<file path="config.mk">
export PLATFORM = asap7
export DESIGN_NAME = decrypt_vec
export DESIGN_NICKNAME = d
export VERILOG_FILES = /design/src/rtl/decrypt_pkg.sv /design/src/rtl/decrypt_vec_mod_round.sv /design/src/rtl/decrypt_vec.sv
export SDC_FILE = /design/constraint.sdc
export NUM_CORES = 1
export LEC_CHECK = 0
export ABC_AREA = 1
export BUFFER_PORTS_ARGS = -buffer_cell BUFx4_ASAP7_75t_R
export CAP_MARGIN = 25
export CORE_ASPECT_RATIO = 1.75
export CORE_MARGIN = 1
export CORE_UTILIZATION = 35
export CORNER = BC
export CTS_BUF_LIST = BUFx4_ASAP7_75t_R
export DETAILED_ROUTE_END_ITERATION = 10
export GPL_TIMING_DRIVEN = 0
export PLACE_DENSITY_LB_ADDON = 0.15
export SLEW_MARGIN = 20
export SYNTH_ARGS = -nofsm -noshare
export SYNTH_HDL_FRONTEND = slang
export SYNTH_HIERARCHICAL = 1
export SYNTH_MINIMUM_KEEP_SIZE = 0
export SYNTH_SLANG_ARGS = --single-unit
</file>
<file path="constraint.sdc">
# times in ps, capacitances in fF
create_clock -name clk -period 1290 [get_ports clk]
set_clock_uncertainty 15 [all_clocks]
set_input_delay 129 -clock clk [delete_from_list [all_inputs] [get_ports clk]]
set_output_delay 129 -clock clk [all_outputs]
set_load 0.5 [all_outputs]
</file>
<file path="src/rtl/decrypt_pkg.sv">
// decrypt_pkg: shared FSM states, rounding constants and counter sizing for LWE decryption
package decrypt_pkg;
  typedef enum logic [1:0] {S_ACC, S_ROUND, S_OUT} state_t;
  localparam int DEF_N = 30;
  localparam int DEF_P = 6;
  localparam int SHIFT = DEF_N - DEF_P;
  localparam longint unsigned ROUND_HALF = 64'd1 << (SHIFT - 1);
  function automatic int cnt_w(input int d);
    return (d > 1) ? $clog2(d) : 1;
  endfunction
endpackage

</file>
<file path="src/rtl/decrypt_vec_mod_round.sv">
// mod_round: rounds an N-bit mod-2^N value to its top P bits with wrap-around
module mod_round #(
  parameter int N = 30,
  parameter int P = 6
) (
  input  logic [N-1:0] x,
  output logic [P-1:0] y
);
  localparam logic [N-1:0] HALF = N'(1) << (N - P - 1);
  logic [N-1:0] s;
  assign s = x + HALF;
  assign y = P'(s >> (N - P));
endmodule

</file>
<file path="src/rtl/decrypt_vec.sv">
// decrypt_vec: streaming LWE decryption, one (sk, c_bot) pair per beat then round to P bits
module decrypt_vec
  import decrypt_pkg::*;
#(
  parameter int DIMENSION = 4,
  parameter int N = 30,
  parameter int P = 6
) (
  input  logic         clk,
  input  logic         rst,
  input  logic         in_valid,
  output logic         in_ready,
  input  logic [N-1:0] in_ct_top,
  input  logic [N-1:0] in_sk_elem,
  input  logic [N-1:0] in_ct_elem,
  output logic         out_valid,
  input  logic         out_ready,
  output logic [P-1:0] out_result
);
  localparam int CW = cnt_w(DIMENSION);
  localparam logic [CW-1:0] LAST = CW'(DIMENSION - 1);
  state_t state_q, state_d;
  logic [CW-1:0] beat_q, beat_d;
  logic [N-1:0] acc_q, acc_d, prod;
  logic [P-1:0] res_q, res_d, rounded;
  mod_round #(.N(N), .P(P)) u_round (.x(acc_q), .y(rounded));
  assign prod = in_sk_elem * in_ct_elem;
  always_comb begin
    state_d = state_q;
    beat_d = beat_q;
    acc_d = acc_q;
    res_d = res_q;
    case (state_q)
      S_ACC: if (in_valid) begin
        acc_d = ((beat_q == '0) ? in_ct_top : acc_q) + prod;
        beat_d = (beat_q == LAST) ? '0 : beat_q + 1'b1;
        state_d = (beat_q == LAST) ? S_ROUND : S_ACC;
      end
      S_ROUND: begin
        res_d = rounded;
        state_d = S_OUT;
      end
      S_OUT: state_d = out_ready ? S_ACC : S_OUT;
      default: state_d = S_ACC;
    endcase
  end
  always_ff @(posedge clk) begin
    if (rst) begin
      state_q <= S_ACC;
      beat_q <= '0;
      acc_q <= '0;
      res_q <= '0;
    end else begin
      state_q <= state_d;
      beat_q <= beat_d;
      acc_q <= acc_d;
      res_q <= res_d;
    end
  end
  assign in_ready = state_q == S_ACC;
  assign out_valid = state_q == S_OUT;
  assign out_result = res_q;
endmodule

</file>
==> summary.txt, run 1 <==
Drt
  • Number of optimization iterations in the first detailed-route pass: 4
  • Antenna Nets Post-Route: 0
  • DR iter-0 viols: 309
  • Wire length after detailed routing: 6780 um
  • Number of vias after detailed routing: 16600
  • Post-route DRC: 0
  • Routed len/inst: 2.58 um
  • Vias per cell: 6.31

Cells and area
  • Commonest non-fill, non-tap cells in the layout: INVx1_ASAP7_75t_R (682), AND2x2_ASAP7_75t_R (447), FAx1_ASAP7_75t_R (371)
  • Fraction of layout cells with a size suffix above 1: 0.393
  • Number of antenna diodes: 0
  • Final Instance Area: 255 sq um
  • Multi-input gate area: 189 sq um
  • Filler cell count in the final layout: 3794
  • Area growth, synth to finish: 6.96%
  • Sequential standard cell area: 11.7 sq um
  • Count of nets after finishing: 2838
  • Leading cell type in the layout, fill and taps excluded: INVx1_ASAP7_75t_R

Worst setup path
  • Endpoint of the worst register-to-register path: acc_q[27]
  • Library cell appearing most often on the critical path: FAx1_ASAP7_75t_R
  • Type of destination of the critical path: flop
  • Critical Path Source: in_sk_elem[1]
  • WP buf/inv: 8
  • Setup slack of the most critical reg-to-reg path: 593 ps
  • Req. time, crit path: 1313 ps
  • Count of cell instances traversed by the critical path: 24
  • Worst Setup Start Kind: primary input
  • Top fanout value on the critical path: 10
  • Critical Path End: acc_q[29]
  • Delay contributed by the slowest stage of the critical path: 86 ps
  • Arrival time of data at the critical path endpoint: 926 ps
  • Critical Path Slowest Stage Cell: FAx1_ASAP7_75t_R
  • Critical Path, Cell by Cell: BUFx4 > BUFx2 > BUFx2 > BUFx2 > AND2x2 > FAx1 > INVx1 > FAx1 > FAx1 > FAx1 > INVx1 > FAx1 > FAx1 > INVx1 > FAx1 > FAx1 > XOR2x2 > AND3x1 > AND2x2 > INVx1 > OR5x1 > OA21x2 > XNOR2x2 > OA21x2
  • WS Path Type: in2reg
  • Worst reg2reg path depth: 27
  • Dominant delay contributor by cell family on the critical path: adder cells
  • Origin of the critical flop-to-flop path: beat_q[0]

Timing
  • Endpoints failing setup: 0
  • Slew headroom: 0.657
  • Maximum clock frequency: 1110 MHz
  • Unrepaired setup endpoints after global routing: false
  • Total count of hold-check failures in the final report: 0
  • Final period demand of the worst path: 903 ps
  • Sum of negative setup slack: 0 ps
  • Share of the clock period used by the worst path after layout: 0.700
  • Transition time at the pin with the least slew margin: 110 ps
  • Worst slack on hold paths: 21.2 ps
  • Max-slew violation total from the final report: 0

GRT
  • Global route overflow: 0
  • First-pass GRT wire length: 10100 um
  • Global-route total usage across every layer: 0.105
  • Vias in the first global route: 17000
  • Largest net degree at the start of global routing: 13

CTS
  • Clock slew seen by the registers of the worst setup and hold paths: 19 ps
  • Level count of the clock H-tree: 2
  • Number of buffers created by CTS: 5
  • Quantity of hold-fixing buffers added after cts: 0
  • Post-cts resize count: 0
  • Later-pin clock latency in the skew report: 46 ps
  • Post-CTS setup buffer count: 0
  • Maximum buffer depth of the clock tree: 2
  • Clock tree from TritonCTS: done
  • Clock Sink Count: 40
  • Cell at the root of the clock tree: BUFx4_ASAP7_75t_R

Synthesis
  • Synthesized area per cell: 0.105 sq um
  • XOR/XNOR share of the synthesized area: 0.137
  • Largest family of logic cells by synthesized area: adder cells
  • Adder and majority cell fraction of the synthesized area: 0.320
  • Most instantiated flip-flop cell in the synthesis netlist: DFFHQNx1_ASAP7_75t_R
  • Sequential fraction of the synthesis area: 0.0488
  • Number of nets produced by synthesis: 2748
  • Share of flip-flops with an asynchronous set or reset: 0
  • Number of storage elements in the synthesis netlist: 40
  • Gate count of the mapped netlist: 2283
  • Yosys Warn Count: 33
  • Simple logic cell fraction of the synthesized area: 0.253
  • Post-synthesis instance area: 239 sq um
  • Compound-Gate Fraction of Synth Area: 0.0832
  • Synth cell types: 32

Floorplanning
  • Initial standard-cell utilization of the core: 0.353
  • Horiz. Die Dim: 21.7 um
  • Placeable core area: 676 sq um
  • Number of placed I/O pins: 102
  • Placement row count: 127
  • Height of the chip: 36.6 um
  • Die area: 795 sq um

Worst hold path
  • Hold/Removal Path Class: reg2reg

Placement
  • Half-perimeter wire length of the detailed placement result: 6030 um
  • Count of input and output buffers: 83
  • GPL Wtd Cong: 0.609
  • Placed cell areas: 255 sq um

Run status
  • Status: completed

Run
  • Total of max-cap violations: 0
## area by class of cell
cell class / instances / share of cell area
multi-input combinational: 1454 / 0.741
tap: 254 / 0.0290
inverter: 684 / 0.117
buffer: 105 / 0.0305
clock buffer: 6 / 0.00240
sequential: 40 / 0.0457
clock inverter: 2 / 0.000571
timing repair buffer: 83 / 0.0332
## Yosys cell counts (3+ instances only)
| master | number | area, sq um |
|---|---|---|
| AND2x2_ASAP7_75t_R | 447 | 39.1 |
| AND3x1_ASAP7_75t_R | 42 | 3.67 |
| AO21x1_ASAP7_75t_R | 65 | 5.69 |
| AO32x1_ASAP7_75t_R | 8 | 0.933 |
| AOI21x1_ASAP7_75t_R | 31 | 3.62 |
| BUFx2_ASAP7_75t_R | 103 | 7.51 |
| DFFHQNx1_ASAP7_75t_R | 40 | 11.7 |
| FAx1_ASAP7_75t_R | 371 | 75.7 |
| INVx1_ASAP7_75t_R | 682 | 29.8 |
| MAJx2_ASAP7_75t_R | 5 | 0.656 |
| NAND2x1_ASAP7_75t_R | 103 | 9.01 |
| NAND2x2_ASAP7_75t_R | 5 | 0.729 |
| NOR2x1_ASAP7_75t_R | 70 | 6.12 |
| NOR2x2_ASAP7_75t_R | 3 | 0.437 |
| OA211x2_ASAP7_75t_R | 3 | 0.350 |
| OA21x2_ASAP7_75t_R | 65 | 6.63 |
| OAI21x1_ASAP7_75t_R | 16 | 1.87 |
| OR2x2_ASAP7_75t_R | 5 | 0.437 |
| XNOR2x2_ASAP7_75t_R | 34 | 5.45 |
| XOR2x1_ASAP7_75t_R | 3 | 0.525 |
| XOR2x2_ASAP7_75t_R | 167 | 26.8 |
## metal layers
metal / global-route usage / vias up / wire length, um
M2: 0.189 / 9945 / 1960
M4: 0.0158 / 96 / 447
M1: - / 5768 / -
M3: 0.267 / 767 / 4100
M7: 0.00277 / - / 22
M6: 0 / 2 / 0
M5: 0.0271 / 2 / 242
## cell families after synthesis
logic type               count (synthesis)
AND/OR/NAND/NOR                        681
XOR/XNOR                               204
buffers and inverters                  789
AO/OA/AOI/OAI                          193
adder cells (fa/ha/maj)                376
flip-flops                              40
## worst register-to-register path: cells and delay by family (launching register included)
family                   cells  stage delay [ps]
AO/OA/AOI/OAI               10              196
XOR/XNOR                     4              103
adder cells (fa/ha/maj)      4              166
buffers and inverters        5              100
flip-flops                   1               45
AND/OR/NAND/NOR              4               65
## state kept, by name, summed over array words and instances, names as in the netlist
name        flops
out_result      6
beat_q          2
state_q         2
acc_q          30
## per-stage QoR
step	instances	setup WS, ps	utilization
2_1_floorplan	2283	495	-
3_3_place_gp	2620	305	0.377
3_5_place_dp	2620	304	0.377
4_1_cts	2628	359	0.378
5_1_grt	2628	336	0.378
6_report	2628	387	0.378
## worst min path at each step
| stage | startpoint | endpoint | slack, ps | depth (start not counted) |
|---|---|---|---|---|
| finish | acc_q[6] | acc_q[6] | 21 | 1 |
| global route | acc_q[6] | acc_q[6] | 22 | 1 |
| CTS | acc_q[6] | acc_q[6] | 21 | 1 |
| detailed placement | acc_q[6] | acc_q[6] | 21 | 1 |
| global placement | acc_q[6] | acc_q[6] | 21 | 1 |
| floorplan | acc_q[3] | acc_q[3] | 20 | 1 |
Power of run 1 is not shown: default switching activity piles up to over one toggle a cycle in this logic, so the estimate is an artifact.
==> run 2, diff against run 1 <==
--- a/config.mk
+++ b/config.mk
@@ -5,7 +5,7 @@
 export SDC_FILE = /design/constraint.sdc
 export NUM_CORES = 1
 export LEC_CHECK = 0
-export ABC_AREA = 1
+export ABC_AREA = 0
 export BUFFER_PORTS_ARGS = -buffer_cell BUFx4_ASAP7_75t_R
 export CAP_MARGIN = 25
 export CORE_ASPECT_RATIO = 1.75
==> constraint.sdc (replaced) <==
# times in ps, capacitances in fF
create_clock -name clk -period 885 [get_ports clk]
set_clock_uncertainty 15 [all_clocks]
set_input_delay 88.5 -clock clk [delete_from_list [all_inputs] [get_ports clk]]
set_output_delay 88.5 -clock clk [all_outputs]
set_load 0.5 [all_outputs]
==> summary.txt, run 2 <==
Worst setup path
  • Arrival time of data at the critical path endpoint: 862 ps (-64 ps)
  • Setup slack of the most critical reg-to-reg path: 148 ps (-445 ps)
  • Req. time, crit path: 903 ps (-411 ps)
  • Endpoint of the worst register-to-register path: acc_q[23]
  • Type of destination of the critical path: flop
  • Origin of the critical flop-to-flop path: beat_q[0]
  • Library cell appearing most often on the critical path: FAx1_ASAP7_75t_R
  • WS Path Type: in2reg
  • Worst reg2reg path depth: 26 (-3.7%)
  • Delay contributed by the slowest stage of the critical path: 66 ps (-21 ps)
  • Top fanout value on the critical path: 10 (unchanged)
  • Worst Setup Start Kind: primary input
  • Critical Path Slowest Stage Cell: FAx1_ASAP7_75t_R

CTS
  • Clock tree from TritonCTS: done
  • Quantity of hold-fixing buffers added after cts: 0 (unchanged)
  • Post-CTS setup buffer count: 0 (unchanged)
  • Number of buffers created by CTS: 5 (unchanged)
  • Later-pin clock latency in the skew report: 45 ps (about the same)
  • Cell at the root of the clock tree: BUFx4_ASAP7_75t_R
  • Clock slew seen by the registers of the worst setup and hold paths: 18 ps (about the same)
  • Maximum buffer depth of the clock tree: 2 (unchanged)
  • Clock Sink Count: 40 (unchanged)
  • Level count of the clock H-tree: 2 (unchanged)
  • Post-cts resize count: 0 (unchanged)

Run status
  • Status: completed

Floorplanning
  • Height of the chip: 36.6 um (about the same)
  • Horiz. Die Dim: 21.8 um (about the same)
  • Initial standard-cell utilization of the core: 0.354 (about the same)
  • Die area: 796 sq um (about the same)
  • Placeable core area: 676 sq um (unchanged)
  • Placement row count: 127 (unchanged)
  • Number of placed I/O pins: 102 (unchanged)

Placement
  • Placed cell areas: 256 sq um (+0.41%)
  • Count of input and output buffers: 91 (+9.6%)
  • Half-perimeter wire length of the detailed placement result: 6290 um (+4.3%)
  • GPL Wtd Cong: 0.596 (-2.1%)

Timing
  • Transition time at the pin with the least slew margin: 140 ps (+30.1 ps)
  • Slew headroom: 0.563 (-0.0942)
  • Max-slew violation total from the final report: 0 (unchanged)
  • Total count of hold-check failures in the final report: 0 (unchanged)
  • Endpoints failing setup: 0 (unchanged)
  • Maximum clock frequency: 1180 MHz
  • Share of the clock period used by the worst path after layout: 0.954
  • Final period demand of the worst path: 845 ps
  • Unrepaired setup endpoints after global routing: false

Drt
  • DR iter-0 viols: 291 (-5.8%)
  • Vias per cell: 6.46 (+2.4%)
  • Wire length after detailed routing: 7030 um (+3.8%)
  • Post-route DRC: 0 (unchanged)
  • Number of optimization iterations in the first detailed-route pass: 4 (unchanged)
  • Antenna Nets Post-Route: 0 (unchanged)
  • Number of vias after detailed routing: 16700 (+0.90%)
  • Routed len/inst: 2.72 um (+5.3%)

GRT
  • Global route overflow: 0 (unchanged)
  • Vias in the first global route: 16900 (-0.69%)
  • First-pass GRT wire length: 10300 um (+2.4%)
  • Global-route total usage across every layer: 0.109 (+0.00340)
  • Largest net degree at the start of global routing: 12 (-1)

Worst hold path
  • Hold/Removal Path Class: reg2reg
  • Hold Path End: acc_q[18]
  • Min-delay src: acc_q[18]
  • Number of cells on the worst hold path: 2 (+1)

Cells and area
  • Register containing the most flip-flops in the final layout: acc_q
  • Count of nets after finishing: 2800 (-1.3%)
  • Number of antenna diodes: 0 (unchanged)
  • Fraction of layout cells with a size suffix above 1: 0.420 (+0.0269)
  • Flip-flop count of the largest register after layout: 30 (unchanged)
  • Commonest non-fill, non-tap cells in the layout: INVx1_ASAP7_75t_R (627), AND2x2_ASAP7_75t_R (442), FAx1_ASAP7_75t_R (371)
  • Leading cell type in the layout, fill and taps excluded: INVx1_ASAP7_75t_R
  • Final Instance Area: 257 sq um (+0.42%)
  • Area growth, synth to finish: 7.31%
  • Filler cell count in the final layout: 3716 (-2.1%)

Synthesis
  • Post-synthesis instance area: 239 sq um (about the same)
  • Gate count of the mapped netlist: 2237 (-2.0%)
  • Yosys Warn Count: 33 (unchanged)
  • Number of nets produced by synthesis: 2702 (-1.7%)
  • Synthesized area per cell: 0.107 sq um (+2.2%)

Run
  • Total of max-cap violations: 0 (unchanged)
## run 2: changes by cell type in the layout (fill, tap and decap cells not counted), moves of 25 or more
cell	change
XOR2x2_ASAP7_75t_R	-94
OA21x2_ASAP7_75t_R	-35
OA211x2_ASAP7_75t_R	+25
XNOR2x2_ASAP7_75t_R	+101
INVx1_ASAP7_75t_R	-55
OR2x2_ASAP7_75t_R	+25
MAJx2_ASAP7_75t_R	+28
AOI21x1_ASAP7_75t_R	-25
## run 2: critical path, delay by kind of cell
| family | cells | cell delay, ps |
|---|---|---|
| compound gates | 2 | 53 |
| buf+inv | 11 | 234 |
| fa+ha+maj | 7 | 275 |
| simple gates | 8 | 198 |
## run 2: metal layers
layer,wire length [um],share of wire,track usage,up-vias
M1,-,-,-,5771
M6,0,0,0,0
M2,2120,0.30,0.199,10100
M4,405,0.058,0.0137,104
M3,4270,0.61,0.278,730
M5,237,0.034,0.0254,0
M7,0,0,0,-
## run 2: worst max-delay path by stage
stage	from	endpoint	slack, ps	cells past startpoint
after global routing	in_sk_elem[2]	acc_q[24]	3	23
after detailed placement	in_sk_elem[2]	acc_q[24]	-18	23
final	in_sk_elem[1]	acc_q[24]	40	28
after floorplan	in_sk_elem[2]	acc_q[23]	104	23
after CTS	in_sk_elem[2]	acc_q[24]	31	23
after global placement	in_sk_elem[2]	acc_q[24]	-11	23
## run 2: final cells by class
type / instances / area, sq um / share of cell area
plain buffers: 106 / 7.84 / 0.0306
clock buffers: 7 / 0.714 / 0.00278
clock inverters: 1 / 0.0583 / 0.000227
inverters: 627 / 27.4 / 0.107
multi-input cells: 1464 / 192 / 0.749
flip-flops and latches: 40 / 11.7 / 0.0455
well taps: 254 / 7.41 / 0.0289
repair buffers: 91 / 9.29 / 0.0362
## run 2: per-stage QoR
step           hold slack, ps  setup slack (ps)  TNS (ps)   util  instances
2_1_floorplan            28.9               104         0      -       2237
4_1_cts                  31.0              31.0         0  0.380       2590
3_5_place_dp             30.4             -17.9     -61.4  0.378       2582
3_3_place_gp             30.6             -10.9     -26.2  0.378       2582
6_report                 30.8              40.4         0  0.380       2590
5_1_grt                  33.1              3.06         0  0.380       2590
Power of run 2 is left out for the same reason.
==> run 3, diff against run 2 <==
--- a/config.mk
+++ b/config.mk
@@ -8,12 +8,15 @@
 export ABC_AREA = 0
 export BUFFER_PORTS_ARGS = -buffer_cell BUFx4_ASAP7_75t_R
 export CAP_MARGIN = 25
+export CELL_PAD_IN_SITES_DETAIL_PLACEMENT = 0
+export CELL_PAD_IN_SITES_GLOBAL_PLACEMENT = 1
 export CORE_ASPECT_RATIO = 1.75
 export CORE_MARGIN = 1
 export CORE_UTILIZATION = 35
 export CORNER = BC
 export CTS_BUF_LIST = BUFx4_ASAP7_75t_R
 export DETAILED_ROUTE_END_ITERATION = 10
+export GPL_ROUTABILITY_DRIVEN = 0
 export GPL_TIMING_DRIVEN = 0
 export PLACE_DENSITY_LB_ADDON = 0.15
 export SLEW_MARGIN = 20
==> constraint.sdc (replaced) <==
# times in ps, capacitances in fF
create_clock -name clk -period 860 [get_ports clk]
set_clock_uncertainty 15 [all_clocks]
set_input_delay 86 -clock clk [delete_from_list [all_inputs] [get_ports clk]]
set_output_delay 86 -clock clk [all_outputs]
set_load 0.5 [all_outputs]
==> summary.txt, run 3 (same netlist as run 2, synthesis figures left out) <==
Floorplanning
  • Height of the chip: 36.6 um (unchanged)
  • Number of placed I/O pins: 102 (unchanged)
  • Initial standard-cell utilization of the core: 0.354 (unchanged)
  • Placement row count: 127 (unchanged)
  • Placeable core area: 676 sq um (unchanged)
  • Horiz. Die Dim: 21.8 um (unchanged)
  • Die area: 796 sq um (unchanged)

Drt
  • DR iter-0 viols: 395 (+36%)
  • Total length of routed M4 wires: 308 um (-24%)
  • Number of vias after detailed routing: 16900 (+1.2%)
  • Vias per cell: 6.53 (+1.0%)
  • Post-route DRC: 0 (unchanged)
  • M3 routed WL: 4500 um (+5.5%)
  • Number of optimization iterations in the first detailed-route pass: 4 (unchanged)
  • Antenna Nets Post-Route: 0 (unchanged)
  • Wire length after detailed routing: 7270 um (+3.3%)
  • Routed length on M2: 2280 um (+7.2%)
  • Routed len/inst: 2.80 um (+3.2%)

Cells and area
  • Register containing the most flip-flops in the final layout: acc_q
  • Commonest non-fill, non-tap cells in the layout: INVx1_ASAP7_75t_R (627), AND2x2_ASAP7_75t_R (442), FAx1_ASAP7_75t_R (371)
  • Final cell utilization of the core: 0.380 (about the same)
  • Final Instance Area: 257 sq um (about the same)
  • Fraction of layout cells with a size suffix above 1: 0.421 (+0.000743)
  • Count of nets after finishing: 2803 (+0.11%)
  • Flip-flop count of the largest register after layout: 30 (unchanged)
  • Number of antenna diodes: 0 (unchanged)
  • Area growth, synth to finish: 7.40% (about the same)
  • Leading cell type in the layout, fill and taps excluded: INVx1_ASAP7_75t_R

CTS
  • Cell at the root of the clock tree: BUFx4_ASAP7_75t_R
  • Quantity of hold-fixing buffers added after cts: 0 (unchanged)
  • Later-pin clock latency in the skew report: 45 ps (about the same)
  • Number of buffers created by CTS: 5 (unchanged)
  • Clock slew seen by the registers of the worst setup and hold paths: 18 ps (about the same)
  • Clock Sink Count: 40 (unchanged)
  • Maximum buffer depth of the clock tree: 2 (unchanged)
  • Level count of the clock H-tree: 2 (unchanged)
  • Post-cts resize count: 0 (unchanged)
  • Clock tree from TritonCTS: done

Timing
  • Endpoints failing setup: 0 (unchanged)
  • Transition time at the pin with the least slew margin: 131 ps (-9.11 ps)
  • Setup ws final: 35.3 ps (-5.13 ps)
  • Maximum clock frequency: 1210 MHz
  • Final period demand of the worst path: 825 ps
  • Unrepaired setup endpoints after global routing: false
  • Slew headroom: 0.592 (+0.0285)
  • Total count of hold-check failures in the final report: 0 (unchanged)
  • Sum of negative setup slack: 0 ps (unchanged)
  • Share of the clock period used by the worst path after layout: 0.959
  • Max-slew violation total from the final report: 0 (unchanged)

Worst setup path
  • Arrival time of data at the critical path endpoint: 843 ps (-20 ps)
  • Top fanout value on the critical path: 10 (unchanged)
  • Delay contributed by the slowest stage of the critical path: 78 ps (+12 ps)
  • WS Path Type: in2reg
  • Critical Path Slowest Stage Cell: FAx1_ASAP7_75t_R
  • Endpoint of the worst register-to-register path: acc_q[23]
  • Type of destination of the critical path: flop
  • Worst reg2reg path depth: 26 (unchanged)
  • Worst Setup Start Kind: primary input
  • Setup slack of the most critical reg-to-reg path: 128 ps (-21 ps)
  • Req. time, crit path: 878 ps (-25 ps)
  • Library cell appearing most often on the critical path: FAx1_ASAP7_75t_R
  • Origin of the critical flop-to-flop path: beat_q[0]

GRT
  • Largest net degree at the start of global routing: 13 (+1)
  • First-pass GRT wire length: 10500 um (+2.1%)
  • Vias in the first global route: 16800 (-0.77%)
  • M3 capacity usage during global routing: 0.292 (+0.0138)
  • M2 Usage GRT: 0.208 (+0.00951)
  • Global-route total usage across every layer: 0.112 (+0.00296)
  • Busiest layer in global routing: M3
  • M4 Resource Use GR: 0.00673 (-0.00693)
  • Global route overflow: 0 (unchanged)

Placement
  • Half-perimeter wire length of the detailed placement result: 6500 um (+3.4%)
  • Count of input and output buffers: 91 (unchanged)
  • Placement-stage worst setup slack: -29.5 ps (-11.6 ps)
  • Placed cell areas: 256 sq um (unchanged)

Worst hold path
  • Number of cells on the worst hold path: 2 (unchanged)
  • Hold/Removal Path Class: reg2reg
  • Min-delay src: acc_q[18]
  • Hold Path End: acc_q[18]

Run status
  • Status: completed

Run
  • Total of max-cap violations: 0 (unchanged)
run 3: cell types whose count changed in the layout (fill, tap and decap cells not counted), sizes merged:
| cell | delta |
|---|---|
| BUF | +2 |
| INV | +1 |
run 3: stage by stage:
step / cells / hold slack [ps]
3_3_place_gp: 2582 / 30.9
3_5_place_dp: 2582 / 30.2
5_1_grt: 2593 / 31.9
2_1_floorplan: 2237 / 28.9
4_1_cts: 2590 / 30.8
6_report: 2593 / 30.9
run 3: how the worst max path moves through the flow:
stage / start / endpoint / slack [ps] / cells past startpoint
2_1_floorplan: in_sk_elem[2] / acc_q[23] / 82 / 23
3_3_place_gp: in_sk_elem[2] / acc_q[24] / -29 / 23
3_5_place_dp: in_sk_elem[2] / acc_q[24] / -30 / 23
4_1_cts: in_sk_elem[2] / acc_q[24] / 20 / 23
5_1_grt: in_sk_elem[1] / acc_q[24] / 8 / 25
6_report: in_sk_elem[1] / acc_q[24] / 35 / 25
run 3: area by class of cell:
| class | instances | area [sq um] |
|---|---|---|
| Clock buffer | 6 | 0.612 |
| Buffer | 106 | 7.84 |
| Multi-Input combinational cell | 1464 | 192 |
| Clock inverter | 2 | 0.131 |
| Timing Repair Buffer | 94 | 9.55 |
| Sequential cell | 40 | 11.7 |
| Fill cell | 3718 | 419 |
| Inverter | 627 | 27.4 |
| Tap cell | 254 | 7.41 |
run 3: metal layers:
layer  up-vias  part of all wire
M1        5776                 -
M2       10400              0.31
M3         657              0.62
M4          96             0.042
M5           2             0.025
M6           2                 0
M7           -           0.00014
run 3: worst max-delay path: cells and delay by family:
family                   cells  cell delay [ps]
XOR/XNOR                     3              104
buffers and inverters        7              171
AND/OR/NAND/NOR              8              171
adder cells (fa/ha/maj)      5              244
AO/OA/AOI/OAI                2               53
run 3: timing repair:
action | 4_1_cts | 5_1_grt
setup buffers | 0 | 3
hold endpoints to repair | 0 | 0
setup endpoints to repair | 0 | 1
Power of run 3 is left out for the same reason.
